**config.mk**
```make
export PLATFORM = asap7
export DESIGN_NAME = mux_4_1_arbiter
export DESIGN_NICKNAME = d
export VERILOG_FILES = /design/src/rtl/mux_4_1_arbiter.sv
export SDC_FILE = /design/constraint.sdc
export NUM_CORES = 1
export LEC_CHECK = 0
export ABC_CLOCK_PERIOD_IN_PS = 260
export BUFFER_PORTS_ARGS = -buffer_cell BUFx4_ASAP7_75t_R
export CORE_UTILIZATION = 51
export CORNER = TC
export DETAILED_ROUTE_END_ITERATION = 8
export PLACE_DENSITY = 0.78
export SYNTH_ARGS = -nofsm -noshare
export SYNTH_HDL_FRONTEND = slang
export SYNTH_SLANG_ARGS = --single-unit
```
**constraint.sdc**
```tcl
# times in ps, capacitances in fF
create_clock -name clk -period 260 [get_ports clk]
set_input_delay 13 -clock clk [delete_from_list [all_inputs] [get_ports clk]]
set_output_delay 13 -clock clk [all_outputs]
set_load 2 [all_outputs]
```
**src/rtl/mux_4_1_arbiter.sv**
```systemverilog
`default_nettype none
// ============================================================================
// Module      : mux_4_1_arbiter
// Description : Four-requester round-robin arbiter driving a shared 4:1 mux.
//               A request seen in IDLE is granted on the next edge. The data
//               bit of the granted requester is registered onto y. Every
//               release goes through one IDLE cycle before the next grant.
// Options     : MUX_ARB_TIMEOUT_EN - when defined, a grant is forcibly
//               released after MAX_HOLD consecutive grant cycles.
// Revision    : 1.0 - initial release
// ============================================================================
module mux_4_1_arbiter #(
  parameter int MAX_HOLD = 8
) (
  input  logic       clk,
  input  logic       rst,
  input  logic [3:0] req,
  input  logic [3:0] in,
  output logic [3:0] gnt,
  output logic [1:0] sel,
  output logic       y,
  output logic       valid
);

  typedef enum logic {
    IDLE  = 1'b0,
    GRANT = 1'b1
  } state_t;

  // Saturation point of the hold counter so it never wraps inside one grant.
  localparam logic [7:0] HOLD_SAT = 8'hFF;

  // Reject out-of-range hold limits at elaboration time.
  if (MAX_HOLD < 1 || MAX_HOLD > 255) begin : g_max_hold_check
    $error("mux_4_1_arbiter: MAX_HOLD must lie in 1..255");
  end

  state_t     state_q, state_d;
  logic [1:0] ptr_q,   ptr_d;
  logic [1:0] sel_q,   sel_d;
  logic [7:0] hold_q,  hold_d;
  logic       y_q,     y_d;
  logic       valid_q, valid_d;

  logic       arb_hit;
  logic [1:0] arb_idx;
  logic       release_req;
  logic       timeout;

  // Round-robin search: the first set request at ptr, ptr+1, ptr+2, ptr+3.
  // The loop runs from the farthest offset down so the nearest one wins.
  always_comb begin
    arb_hit = 1'b0;
    arb_idx = ptr_q;
    for (int i = 3; i >= 0; i--) begin
      if (req[ptr_q + 2'(i)]) begin
        arb_hit = 1'b1;
        arb_idx = ptr_q + 2'(i);
      end
    end
  end

  // Release conditions for the current grant: requester drops its line, or
  // the optional hold limit is reached. Both lead to the same next state.
  always_comb begin
    release_req = ~req[sel_q];
`ifdef MUX_ARB_TIMEOUT_EN
    // hold_q counts grant cycles already completed before this edge, so the
    // edge closing the MAX_HOLD-th grant cycle sees MAX_HOLD-1.
    timeout = (hold_q == 8'(MAX_HOLD - 1));
`else
    timeout = 1'b0;
`endif
  end

  // Next-state logic for the arbiter FSM, pointer, hold counter and datapath.
  always_comb begin
    state_d = state_q;
    ptr_d   = ptr_q;
    sel_d   = sel_q;
    hold_d  = hold_q;
    y_d     = y_q;
    valid_d = 1'b0;

    case (state_q)
      IDLE: begin
        // y keeps its last value and valid drops while nobody is granted.
        if (arb_hit) begin
          state_d = GRANT;
          sel_d   = arb_idx;
          hold_d  = 8'd0;
        end
      end

      GRANT: begin
        y_d     = in[sel_q];
        valid_d = 1'b1;
        if (hold_q != HOLD_SAT) begin
          hold_d = hold_q + 8'd1;
        end
        // Requests on the other lines are ignored here; only the granted
        // line (or the hold limit) can end the grant.
        if (release_req || timeout) begin
          state_d = IDLE;
          ptr_d   = sel_q + 2'd1;
        end
      end

      default: begin
        state_d = IDLE;
      end
    endcase
  end

  // State registers; reset clears everything immediately, without a clock.
  always_ff @(posedge clk or posedge rst) begin
    if (rst) begin
      state_q <= IDLE;
      ptr_q   <= 2'd0;
      sel_q   <= 2'd0;
      hold_q  <= 8'd0;
      y_q     <= 1'b0;
      valid_q <= 1'b0;
    end else begin
      state_q <= state_d;
      ptr_q   <= ptr_d;
      sel_q   <= sel_d;
      hold_q  <= hold_d;
      y_q     <= y_d;
      valid_q <= valid_d;
    end
  end

  // Grant is decoded from registered state, so it is one-hot by construction
  // and falls as soon as reset forces the state back to IDLE.
  always_comb begin
    gnt = 4'b0000;
    if (state_q == GRANT) begin
      gnt = 4'b0001 << sel_q;
    end
  end

  assign sel   = sel_q;
  assign y     = y_q;
  assign valid = valid_q;

endmodule
`default_nettype wire

```
==> metrics.yaml, run 1 <==
status: "complete, no violations"
htreeDepth: 1
sw_frac_of_total_pct: 40.1
finalCritPeriodShare_pct: 93.7
ys_seq_area_share_pct: 30.4
drtIter0Drc: 8
areaGrowthSynthToFinish_pct: 32.6
clock_path_buffers: 2
ioPinCount: 18
fin_crit_ps: 244
grt_pass1_wl_um: 273
cp-end-kind: "register"
cp_max_fo: 7
dieWidth_um: 6.13
numPortBuffers: 17
yosys_warnings: 1
cp.required_ps: 291
fin_cells: 125
grt_overflow: 0
synth_seq_cells: 7
n_antenna_cell: 0
path_clk_slew_ps: 16
fill_cells: 100
dp_hpwl_um: 135
pwr-share-seq_pct: 28.8
die_area_sq_um: 37.6
die_y_um: 6.13
wire_per_inst_um: 1.34
grt_max_degree: 9
drt_wl_total_um: 167
final_net_count: 106
setup_viol: 0
fmax_mhz: 4100
fin_setup_tns_ps: 0
p_int_uw: 174
relSlewSlack_pct: 78.4
p_switching_uw: 116
drc_errors: 0
postCtsSetupBuffers: 0
syn_avg_cell_area_sq_um: 0.126
routed_via_density: 5.85
irDropWorstVdd_uv: 7540
rows: 15
p_leak_uw: 0.00823
cts.sinks: 7
m2_length_um: 58
clockPowerShare_pct: 9.4
startpoint: "sel[0]$_DFFE_PP0P_"
cp.arrival_ps: 274
top_signal_layer_used: "M5"
core_area_sq_um: 16.6
slew_viol_final: 0
firstDrtPassIters: 2
clock_skew_ps: 2.29
syn_inst: 69
grt_use_total_pct: 5.89
post_cts_resize_count: 0
worstMarginPinSlew_ps: 69.3
gp_congestion: 0.515
r2r-start: "sel[0]$_DFFE_PP0P_"
cts_tree: "built"
combPwrFrac_pct: 61.8
num_vias: 731
path_class: "register to register"
worstSetupStartpointType: "register"
multiInputGateArea_sq_um: 4.74
cts_buffers: 3
syn_area_sq_um: 8.72
m3_length_um: 79
place_inst: 120
cts-root-buf: "BUFx2"
cts_hold_repair.buffers: 1
register_area_sq_um: 2.65
clk_latency_ps: 37
route.m4.wl_um: 19
hold_path_class: "input pin to asynchronous set/reset pin"
pwr_density_cell_nw_per_um2: 25100
maxCapViolations: 0
grt_pass1_vias: 675
rsz0062_at_grt: "false"
synth.distinct_cells: 30
drive_gt1_share_pct: 38.9
antenna_left: 0
hold_violations: 0
start_util_pct: 52.5
area by class of cell:
type                       instances  area share (%)
timing repair buffer              21            18.4
multi-input combinational         44            41.0
sequential                         7            23.0
inverter                          12            4.92
clock buffer                       4            2.52
tap                               30            7.57
tie                                7            2.65
stage by stage:
step,instance area (sq um),power (uW),setup WS [ps],utilization [%],hold WS [ps]
floorplan,8.98,226,22.7,-,6.58
global placement,11.2,262,18.6,67.4,35.0
detailed placement,11.2,263,19.2,67.4,35.0
CTS,11.6,291,16.8,69.6,9.96
global route,11.6,300,11.0,69.6,9.71
finish,11.6,291,16.3,69.6,9.03
cell usage in the layout (no fill, tap or decap):
| cell | count |
|---|---|
| DFFASRHQNx1 | 7 |
| AOI211x1 | 2 |
| OR4x1 | 4 |
| AND2x2 | 3 |
| OAI21x1 | 1 |
| INVx1 | 11 |
| BUFx3 | 2 |
| NAND2x1 | 1 |
| TIEHIx1 | 7 |
| NOR2x1 | 3 |
| OA21x2 | 1 |
| AO221x1 | 1 |
| AND4x1 | 3 |
| AOI21x1 | 2 |
| AND5x1 | 1 |
| OAI22x1 | 1 |
| AO221x2 | 1 |
| OR2x2 | 1 |
| AO22x1 | 1 |
| AND3x1 | 5 |
| OA22x2 | 1 |
| INVx4 | 1 |
| XNOR2x2 | 1 |
| AO21x1 | 6 |
| OR3x1 | 2 |
| AND2x4 | 1 |
| OA211x2 | 2 |
| BUFx6f | 1 |
| BUFx2 | 5 |
| BUFx4 | 17 |
power by group through the flow:
stage	Clock, uW	Combinational (uW)	Sequential (uW)
floorplan	0	158	68.5
global placement	0	178	83.9
detailed placement	0	179	84.2
CTS	27.3	180	83.5
global route	28.2	187	85.4
finish	27.3	180	83.8
final timing paths:
| kind | slack, ps | cells after the start | to |
|---|---|---|---|
| setup reg to reg | 16 | 6 | y$_DFFE_PP0P_ |
| hold / removal | 9 | 3 | sel[0]$_DFFE_PP0P_ |
| setup / recovery | 16 | 6 | y$_DFFE_PP0P_ |
| max in group asynchronous | 234 | 3 | sel[1]$_DFFE_PP0P_ |
| hold reg to reg | 69 | 2 | y$_DFFE_PP0P_ |
| min in group clk | 14 | 3 | ptr_q[1]$_DFFE_PP0P_ |
logic make-up (layout without fill, tap and decap cells):
logic type / Yosys count / count (layout) / synth area share (%)
XOR/XNOR: 1 / 1 / 1.84
AND/OR/NAND/NOR: 24 / 24 / 26.3
buffers and inverters: 17 / 37 / 14.7
other: 1 / 7 / 0.502
AO/OA/AOI/OAI: 19 / 19 / 26.3
flip-flops: 7 / 7 / 30.4
critical path, cell delays in order, from the launching register on:
cell         delay (ps)
DFFASRHQNx1          83
BUFx6f               33
AND2x2               21
AO21x1               21
OR2x2                21
OA211x2              34
AO21x1               22
routing by layer:
layer	track usage, %	vias up
M2	12.6	379
M6	0	0
M1	-	287
M5	2.91	0
M7	0	-
M3	11.5	52
M4	2.01	13
Yosys cell counts:
cell type	count	share of area, %
BUFx12f	1	3.0
AND4x1	3	3.5
OAI21x1	1	1.3
AND2x2	3	3.0
NOR2x1	3	3.0
AO221x2	1	1.8
OA22x2	1	1.7
DFFASRHQNx1	7	30
AND3x1	5	5.0
OR2x2	1	1.0
AO22x1	1	1.5
XNOR2x2	1	1.8
INVx4	1	1.0
NAND2x1	1	1.0
OAI22x1	1	1.7
BUFx4f	2	2.7
OR4x1	4	4.7
BUFx6f	1	1.7
OA211x2	2	2.7
OA21x2	1	1.2
AO221x1	1	1.7
AOI211x1	2	4.0
OR3x1	2	2.0
AO21x1	6	6.0
AND2x4	1	1.7
TIEHIx1	1	0.50
BUFx2	1	0.84
AND5x1	1	1.3
AOI21x1	2	2.7
INVx1	11	5.5
state kept, by name, indices dropped and copies added (netlist names):
name,count
y,1
state_q,1
valid,1
sel,2
ptr_q,2
No activity file was read; power rests on OpenSTA's default activity.
==> inputs of run 2 (changes only) <==
- CELL_PAD_IN_SITES_DETAIL_PLACEMENT: default -> 0
- CELL_PAD_IN_SITES_GLOBAL_PLACEMENT: default -> 1
- CORE_ASPECT_RATIO: default -> 1.25
- CORE_UTILIZATION: 51 -> 40
- PLACE_DENSITY: 0.78 -> 0.79
==> run 2 against run 1 <==
- final area grew 3.0%
- worst hold slack gained 0.47 ps
- via count shrank 3.7%
- setup slack gained 7.7 ps
- first-iteration DRC count grew to 3.0 times the previous value
- maximum frequency grew 3.3%
- sequential share of layout area shrank 0.67 points
- combinational power grew 6%
- flip-flop and latch count is the same
- wire length grew 4.2%
- largest power group unchanged
- highest routed layer unchanged
==> metrics.yaml, run 2 (synthesis results as in run 1) <==
drtIter0Drc: 24  # +16
grt_max_degree: 9  # unchanged
final_net_count: 108  # +1.9%
cp.required_ps: 282  # -9 ps
htreeDepth: 1  # unchanged
setup_viol: 0  # unchanged
dp_hpwl_um: 146  # +8.1%
grt_use_total_pct: 5.42  # -0.48 points
rows: 19  # +4
dieWidth_um: 6.18  # +0.67%
cp.arrival_ps: 258  # -17 ps
postCtsSetupBuffers: 0  # unchanged
cp_top_family: "compound AO/OA/AOI/OAI gates"
drc_errors: 0  # unchanged
worstMarginPinSlew_ps: 67.8  # -1.46 ps
num_vias: 704  # -3.7%
grt_pass1_vias: 757  # +12%
post_cts_resize_count: 0  # unchanged
dp_slack_ps: 25.9  # +6.64 ps
cp_slowest_cell: "DFFASRHQNx1"
slew_viol_final: 0  # unchanged
worstSetupStartpointType: "register"
post-route-cell-area_sq_um: 11.9  # +3.0%
hold_violations: 0  # unchanged
cp_max_fo: 6  # -1
place_inst: 130  # +8.3%
clockPowerShare_pct: 9.3  # about the same
maxCapViolations: 0  # unchanged
cts.sinks: 7  # unchanged
cts_tree: "built"
routed_via_density: 5.21  # -11%
path_class: "register to register"
fin_util_pct: 56.6  # -13 points
grt_pass1_wl_um: 295  # +8.1%
place_area_sq_um: 11.5  # +3.1%
gp_congestion: 0.473  # -8.2%
p_leak_uw: 0.00833  # +1.2%
antenna_left: 0  # unchanged
rsz0062_at_grt: "false"
setup_ws_ps: 24.1  # +7.74 ps
status: "complete, no violations"
wire_per_inst_um: 1.29  # -3.5%
fin_cells: 135  # +8.0%
relSlewSlack_pct: 78.8  # +0.46 points
die_area_sq_um: 44.6  # +18%
fin_setup_tns_ps: 0  # unchanged
p_int_uw: 177  # +1.9%
firstDrtPassIters: 2  # unchanged
clock_path_buffers: 2  # unchanged
fill_cells: 141  # +41%
sw_frac_of_total_pct: 39.5  # -0.59 points
cts_buffers: 3  # unchanged
grt_overflow: 0  # unchanged
n_antenna_cell: 0  # unchanged
numPortBuffers: 17  # unchanged
irDropWorstVdd_uv: 6620  # -12%
drive_gt1_share_pct: 40.2  # +1.3 points
ioPinCount: 18  # unchanged
drt_wl_total_um: 174  # +4.2%
die_y_um: 7.22  # +18%
pwr-share-seq_pct: 25.4  # -3.4 points
path_clk_slew_ps: 15  # about the same
start_util_pct: 41.4  # -11 points
pwr_density_cell_nw_per_um2: 24600  # -2.1%
clk_latency_ps: 37  # about the same
finalCritPeriodShare_pct: 90.7  # -3.0 points
cts-root-buf: "BUFx2"
cp_slowest_stage_delay_ps: 68  # -16 ps
clock_skew_ps: 2.05  # -0.245 ps
fmax_mhz: 4240  # +3.3%
p_switching_uw: 116  # -0.57%
core_area_sq_um: 21.1  # +27%
combPwrFrac_pct: 65.3  # +3.5 points
areaGrowthSynthToFinish_pct: 36.6
fin_crit_ps: 236  # -7.74 ps
path_cells: "BUFx3 > INVx4 > AO21x1 > AO221x2 > AOI21x1 > OA22x2"
final_common_cell: "BUFx4"
critPathBufInv: 2  # +1
final_cell_mix: "17 x BUFx4, 11 x INVx1, 7 x DFFASRHQNx1, 7 x TIEHIx1, 6 x AO21x1"
cp-end-kind: "register"
hold_path_class: "input pin to asynchronous set/reset pin"
run 2: worst paths after layout:
| kind | slack (ps) | cells past startpoint | to | from |
|---|---|---|---|---|
| setup / recovery | 24 | 6 | ptr_q[0]$_DFFE_PP0P_ | sel[0]$_DFFE_PP0P_ |
| hold / removal | 9 | 3 | ptr_q[1]$_DFFE_PP0P_ | rst |
| setup reg to reg | 24 | 6 | ptr_q[0]$_DFFE_PP0P_ | sel[0]$_DFFE_PP0P_ |
| hold reg to reg | 69 | 1 | valid$_DFF_PP0_ | state_q$_DFF_PP0_ |
| max in group asynchronous | 234 | 3 | valid$_DFF_PP0_ | rst |
| min in group clk | 13 | 3 | ptr_q[1]$_DFFE_PP0P_ | req[0] |
run 2: repair_timing:
action | 4_1_cts | 5_1_grt
hold buffers | 1 | 0
endpoints found under the hold margin | 7 | 0
setup endpoints to repair | 0 | 0
run 2: per-stage QoR:
step | total power [uW] | hold WS (ps)
after floorplan | 226 | 6.58
after global placement | 267 | 34.4
after detailed placement | 268 | 34.4
after CTS | 295 | 9.48
after global routing | 306 | 9.29
final | 293 | 9.50
run 2: worst register-to-register path: cells and delay by family, from the launching register on:
kind                   cells  stage delay (ps)
AO/OA/AOI/OAI              4              111
flip-flops                 1               68
buffers and inverters      2               42
run 2: final cells by class:
cell class / count / area [sq um] / share of cell area [%]
Clock buffer: 4 / 0.292 / 2.45
Inverter: 12 / 0.569 / 4.77
Multi-Input combinational cell: 44 / 4.74 / 39.8
Sequential cell: 7 / 2.65 / 22.3
Tap cell: 38 / 1.11 / 9.30
Tie cell: 7 / 0.306 / 2.57
Timing Repair Buffer: 23 / 2.25 / 18.8
run 2: metal layers:
| metal | vias up | GRT usage (%) | share of wire, % | routed length (um) |
|---|---|---|---|---|
| M7 | - | 0 | 0 | 0 |
| M5 | 0 | 3.05 | 6.3 | 11 |
| M3 | 30 | 12.1 | 55 | 96 |
| M6 | 0 | 0 | 0 | 0 |
| M4 | 14 | 1.51 | 6.3 | 11 |
| M1 | 291 | - | - | - |
| M2 | 369 | 9.65 | 32 | 55 |
run 2: power groups by stage:
stage	Clock, uW	Combinational (uW)	Sequential, uW
5_1_grt	28.9	201	76.7
2_1_floorplan	0	158	68.5
3_3_place_gp	0	191	75.4
3_5_place_dp	0	192	75.7
4_1_cts	27.4	193	74.9
6_report	27.3	191	74.6
==> inputs of run 3 (changes only) <==
- GPL_TIMING_DRIVEN: default -> 0
==> run 3 against run 2 <==
- sequential share of layout area fell by 0.32 points
- critical path type unchanged
- via count decreased by 3.4%
- critical path depth unchanged
- maximum frequency fell by 6.5%
- global-route usage down 0.41 points
- first-iteration DRC count decreased by 92%
- register-to-register slack worse by 16 ps
- setup slack lost 16 ps
- final area rose by 1.5%
- clock skew is 0.076 ps higher
==> metrics.yaml, run 3 (synthesis results as in run 1) <==
cp.arrival_ps: 271  # +13 ps
htreeDepth: 1  # unchanged
antenna_left: 0  # unchanged
fmax_mhz: 3960  # -6.5%
num_vias: 680  # -3.4%
areaGrowthSynthToFinish_pct: 38.6
fin_util_pct: 57.4  # +0.83 points
hold_violations: 0  # unchanged
hold_path_class: "input pin to asynchronous set/reset pin"
fin_setup_tns_ps: 0  # unchanged
die_y_um: 7.22  # unchanged
cts_buffers: 3  # unchanged
slew_viol_final: 0  # unchanged
pwr_density_cell_nw_per_um2: 24600  # about the same
postCtsSetupBuffers: 0  # unchanged
relSlewSlack_pct: 82.1  # +3.3 points
timing.hold.ws_ps: 9.55  # +0.0523 ps
drt_wl_total_um: 157  # -9.8%
setup_viol: 0  # unchanged
ioPinCount: 18  # unchanged
wire_per_inst_um: 1.17  # -9.1%
finalCritPeriodShare_pct: 97.0  # +6.3 points
drc_errors: 0  # unchanged
place_area_sq_um: 11.7  # +1.5%
r2r_setup_slack_ps: 8  # -16 ps
grt_max_degree: 11  # +2
core_area_sq_um: 21.1  # unchanged
start_util_pct: 41.4  # unchanged
clock_path_buffers: 2  # unchanged
worstMarginPinSlew_ps: 57.4  # -10.4 ps
worstSetupStartpointType: "register"
post-route-cell-area_sq_um: 12.1  # +1.5%
final_cell_mix: "16 x BUFx4, 11 x INVx1, 7 x DFFASRHQNx1, 7 x TIEHIx1"
dp_hpwl_um: 131  # -10%
grt_use_total_pct: 5.01  # -0.41 points
r2r_end: "ptr_q[0]$_DFFE_PP0P_"
cp.required_ps: 279  # -3 ps
grt_overflow: 0  # unchanged
cts.sinks: 7  # unchanged
clock_skew_ps: 2.12  # +0.0759 ps
drtIter0Drc: 2  # -92%
n_antenna_cell: 0  # unchanged
rsz0062_at_grt: "false"
maxCapViolations: 0  # unchanged
cp-end-kind: "register"
rr_worst_depth: 6  # unchanged
drive_gt1_share_pct: 39.6  # -0.62 points
fin_cells: 134  # -0.74%
status: "complete, no violations"
numPortBuffers: 16  # -1
grt_pass1_vias: 717  # -5.3%
die_area_sq_um: 44.6  # unchanged
clk_latency_ps: 36  # about the same
firstDrtPassIters: 2  # unchanged
fin_crit_ps: 252  # +16.3 ps
gp_congestion: 0.483  # +2.1%
path_class: "register to register"
rows: 19  # unchanged
p_leak_uw: 0.00867  # +4.0%
routed_via_density: 5.07  # -2.7%
final_common_cell: "BUFx4"
cts-root-buf: "BUFx2"
cp_max_fo: 10  # +4
cts_tree: "built"
dieWidth_um: 6.18  # unchanged
final_net_count: 107  # -0.93%
path_clk_slew_ps: 15  # about the same
place_inst: 129  # -0.77%
irDropWorstVdd_uv: 9550  # +44%
r2r-start: "sel[0]$_DFFE_PP0P_"
grt_pass1_wl_um: 277  # -6.1%
## run 3: changes by cell type in the layout (fill, tap and decap cells not counted), sizes merged
cell and delta:
BUF -1
## run 3: worst max-delay path by stage
stage	from	endpoint	slack, ps	cells past startpoint
floorplan	sel[0]$_DFFE_PP0P_	ptr_q[0]$_DFFE_PP0P_	23	6
global placement	sel[0]$_DFFE_PP0P_	ptr_q[0]$_DFFE_PP0P_	13	6
detailed placement	sel[0]$_DFFE_PP0P_	ptr_q[0]$_DFFE_PP0P_	12	6
CTS	sel[0]$_DFFE_PP0P_	ptr_q[0]$_DFFE_PP0P_	9	6
global route	sel[0]$_DFFE_PP0P_	ptr_q[0]$_DFFE_PP0P_	4	6
finish	sel[0]$_DFFE_PP0P_	ptr_q[0]$_DFFE_PP0P_	8	6
## run 3: metrics by stage
stage / total power, uW / setup slack (ps)
6_report: 298 / 7.70
5_1_grt: 310 / 3.96
4_1_cts: 300 / 9.03
3_5_place_dp: 274 / 12.4
3_3_place_gp: 272 / 13.0
2_1_floorplan: 226 / 22.7
## run 3: critical path, stage by stage, from the launching register on
cell and delay, ps:
DFFASRHQNx1 72, BUFx12f 29, AND2x4 20, AO21x1 23, AO221x2 43, AOI21x1 20
OA22x2 25
## run 3: report_power, final
| group | total [uW] | internal, uW | switching, uW |
|---|---|---|---|
| combinational | 202 | 109 | 93.0 |
| sequential | 69.1 | 58.3 | 10.9 |
| clock | 26.5 | 15.5 | 11.1 |
| total | 298 | 183 | 115 |
## run 3: what timing repair did
item	4_1_cts	5_1_grt
resized for setup	0	0
endpoints found under the hold margin	7	0
hold buffers	1	0
## run 3: final cells by class
type,count,area (sq um)
buffer,5,0.714
multi-input combinational,44,4.74
tie,7,0.306
timing repair buffer,17,1.71
fill,130,8.97
clock buffer,4,0.292
inverter,12,0.569
sequential,7,2.65
tap,38,1.11
## run 3: layer usage
| layer | global-route usage (%) | wire length, um |
|---|---|---|
| M3 | 10.2 | 79 |
| M7 | 0 | 0 |
| M5 | 3.54 | 13 |
| M2 | 9.32 | 54 |
| M4 | 1.51 | 9 |
| M6 | 0 | 0 |
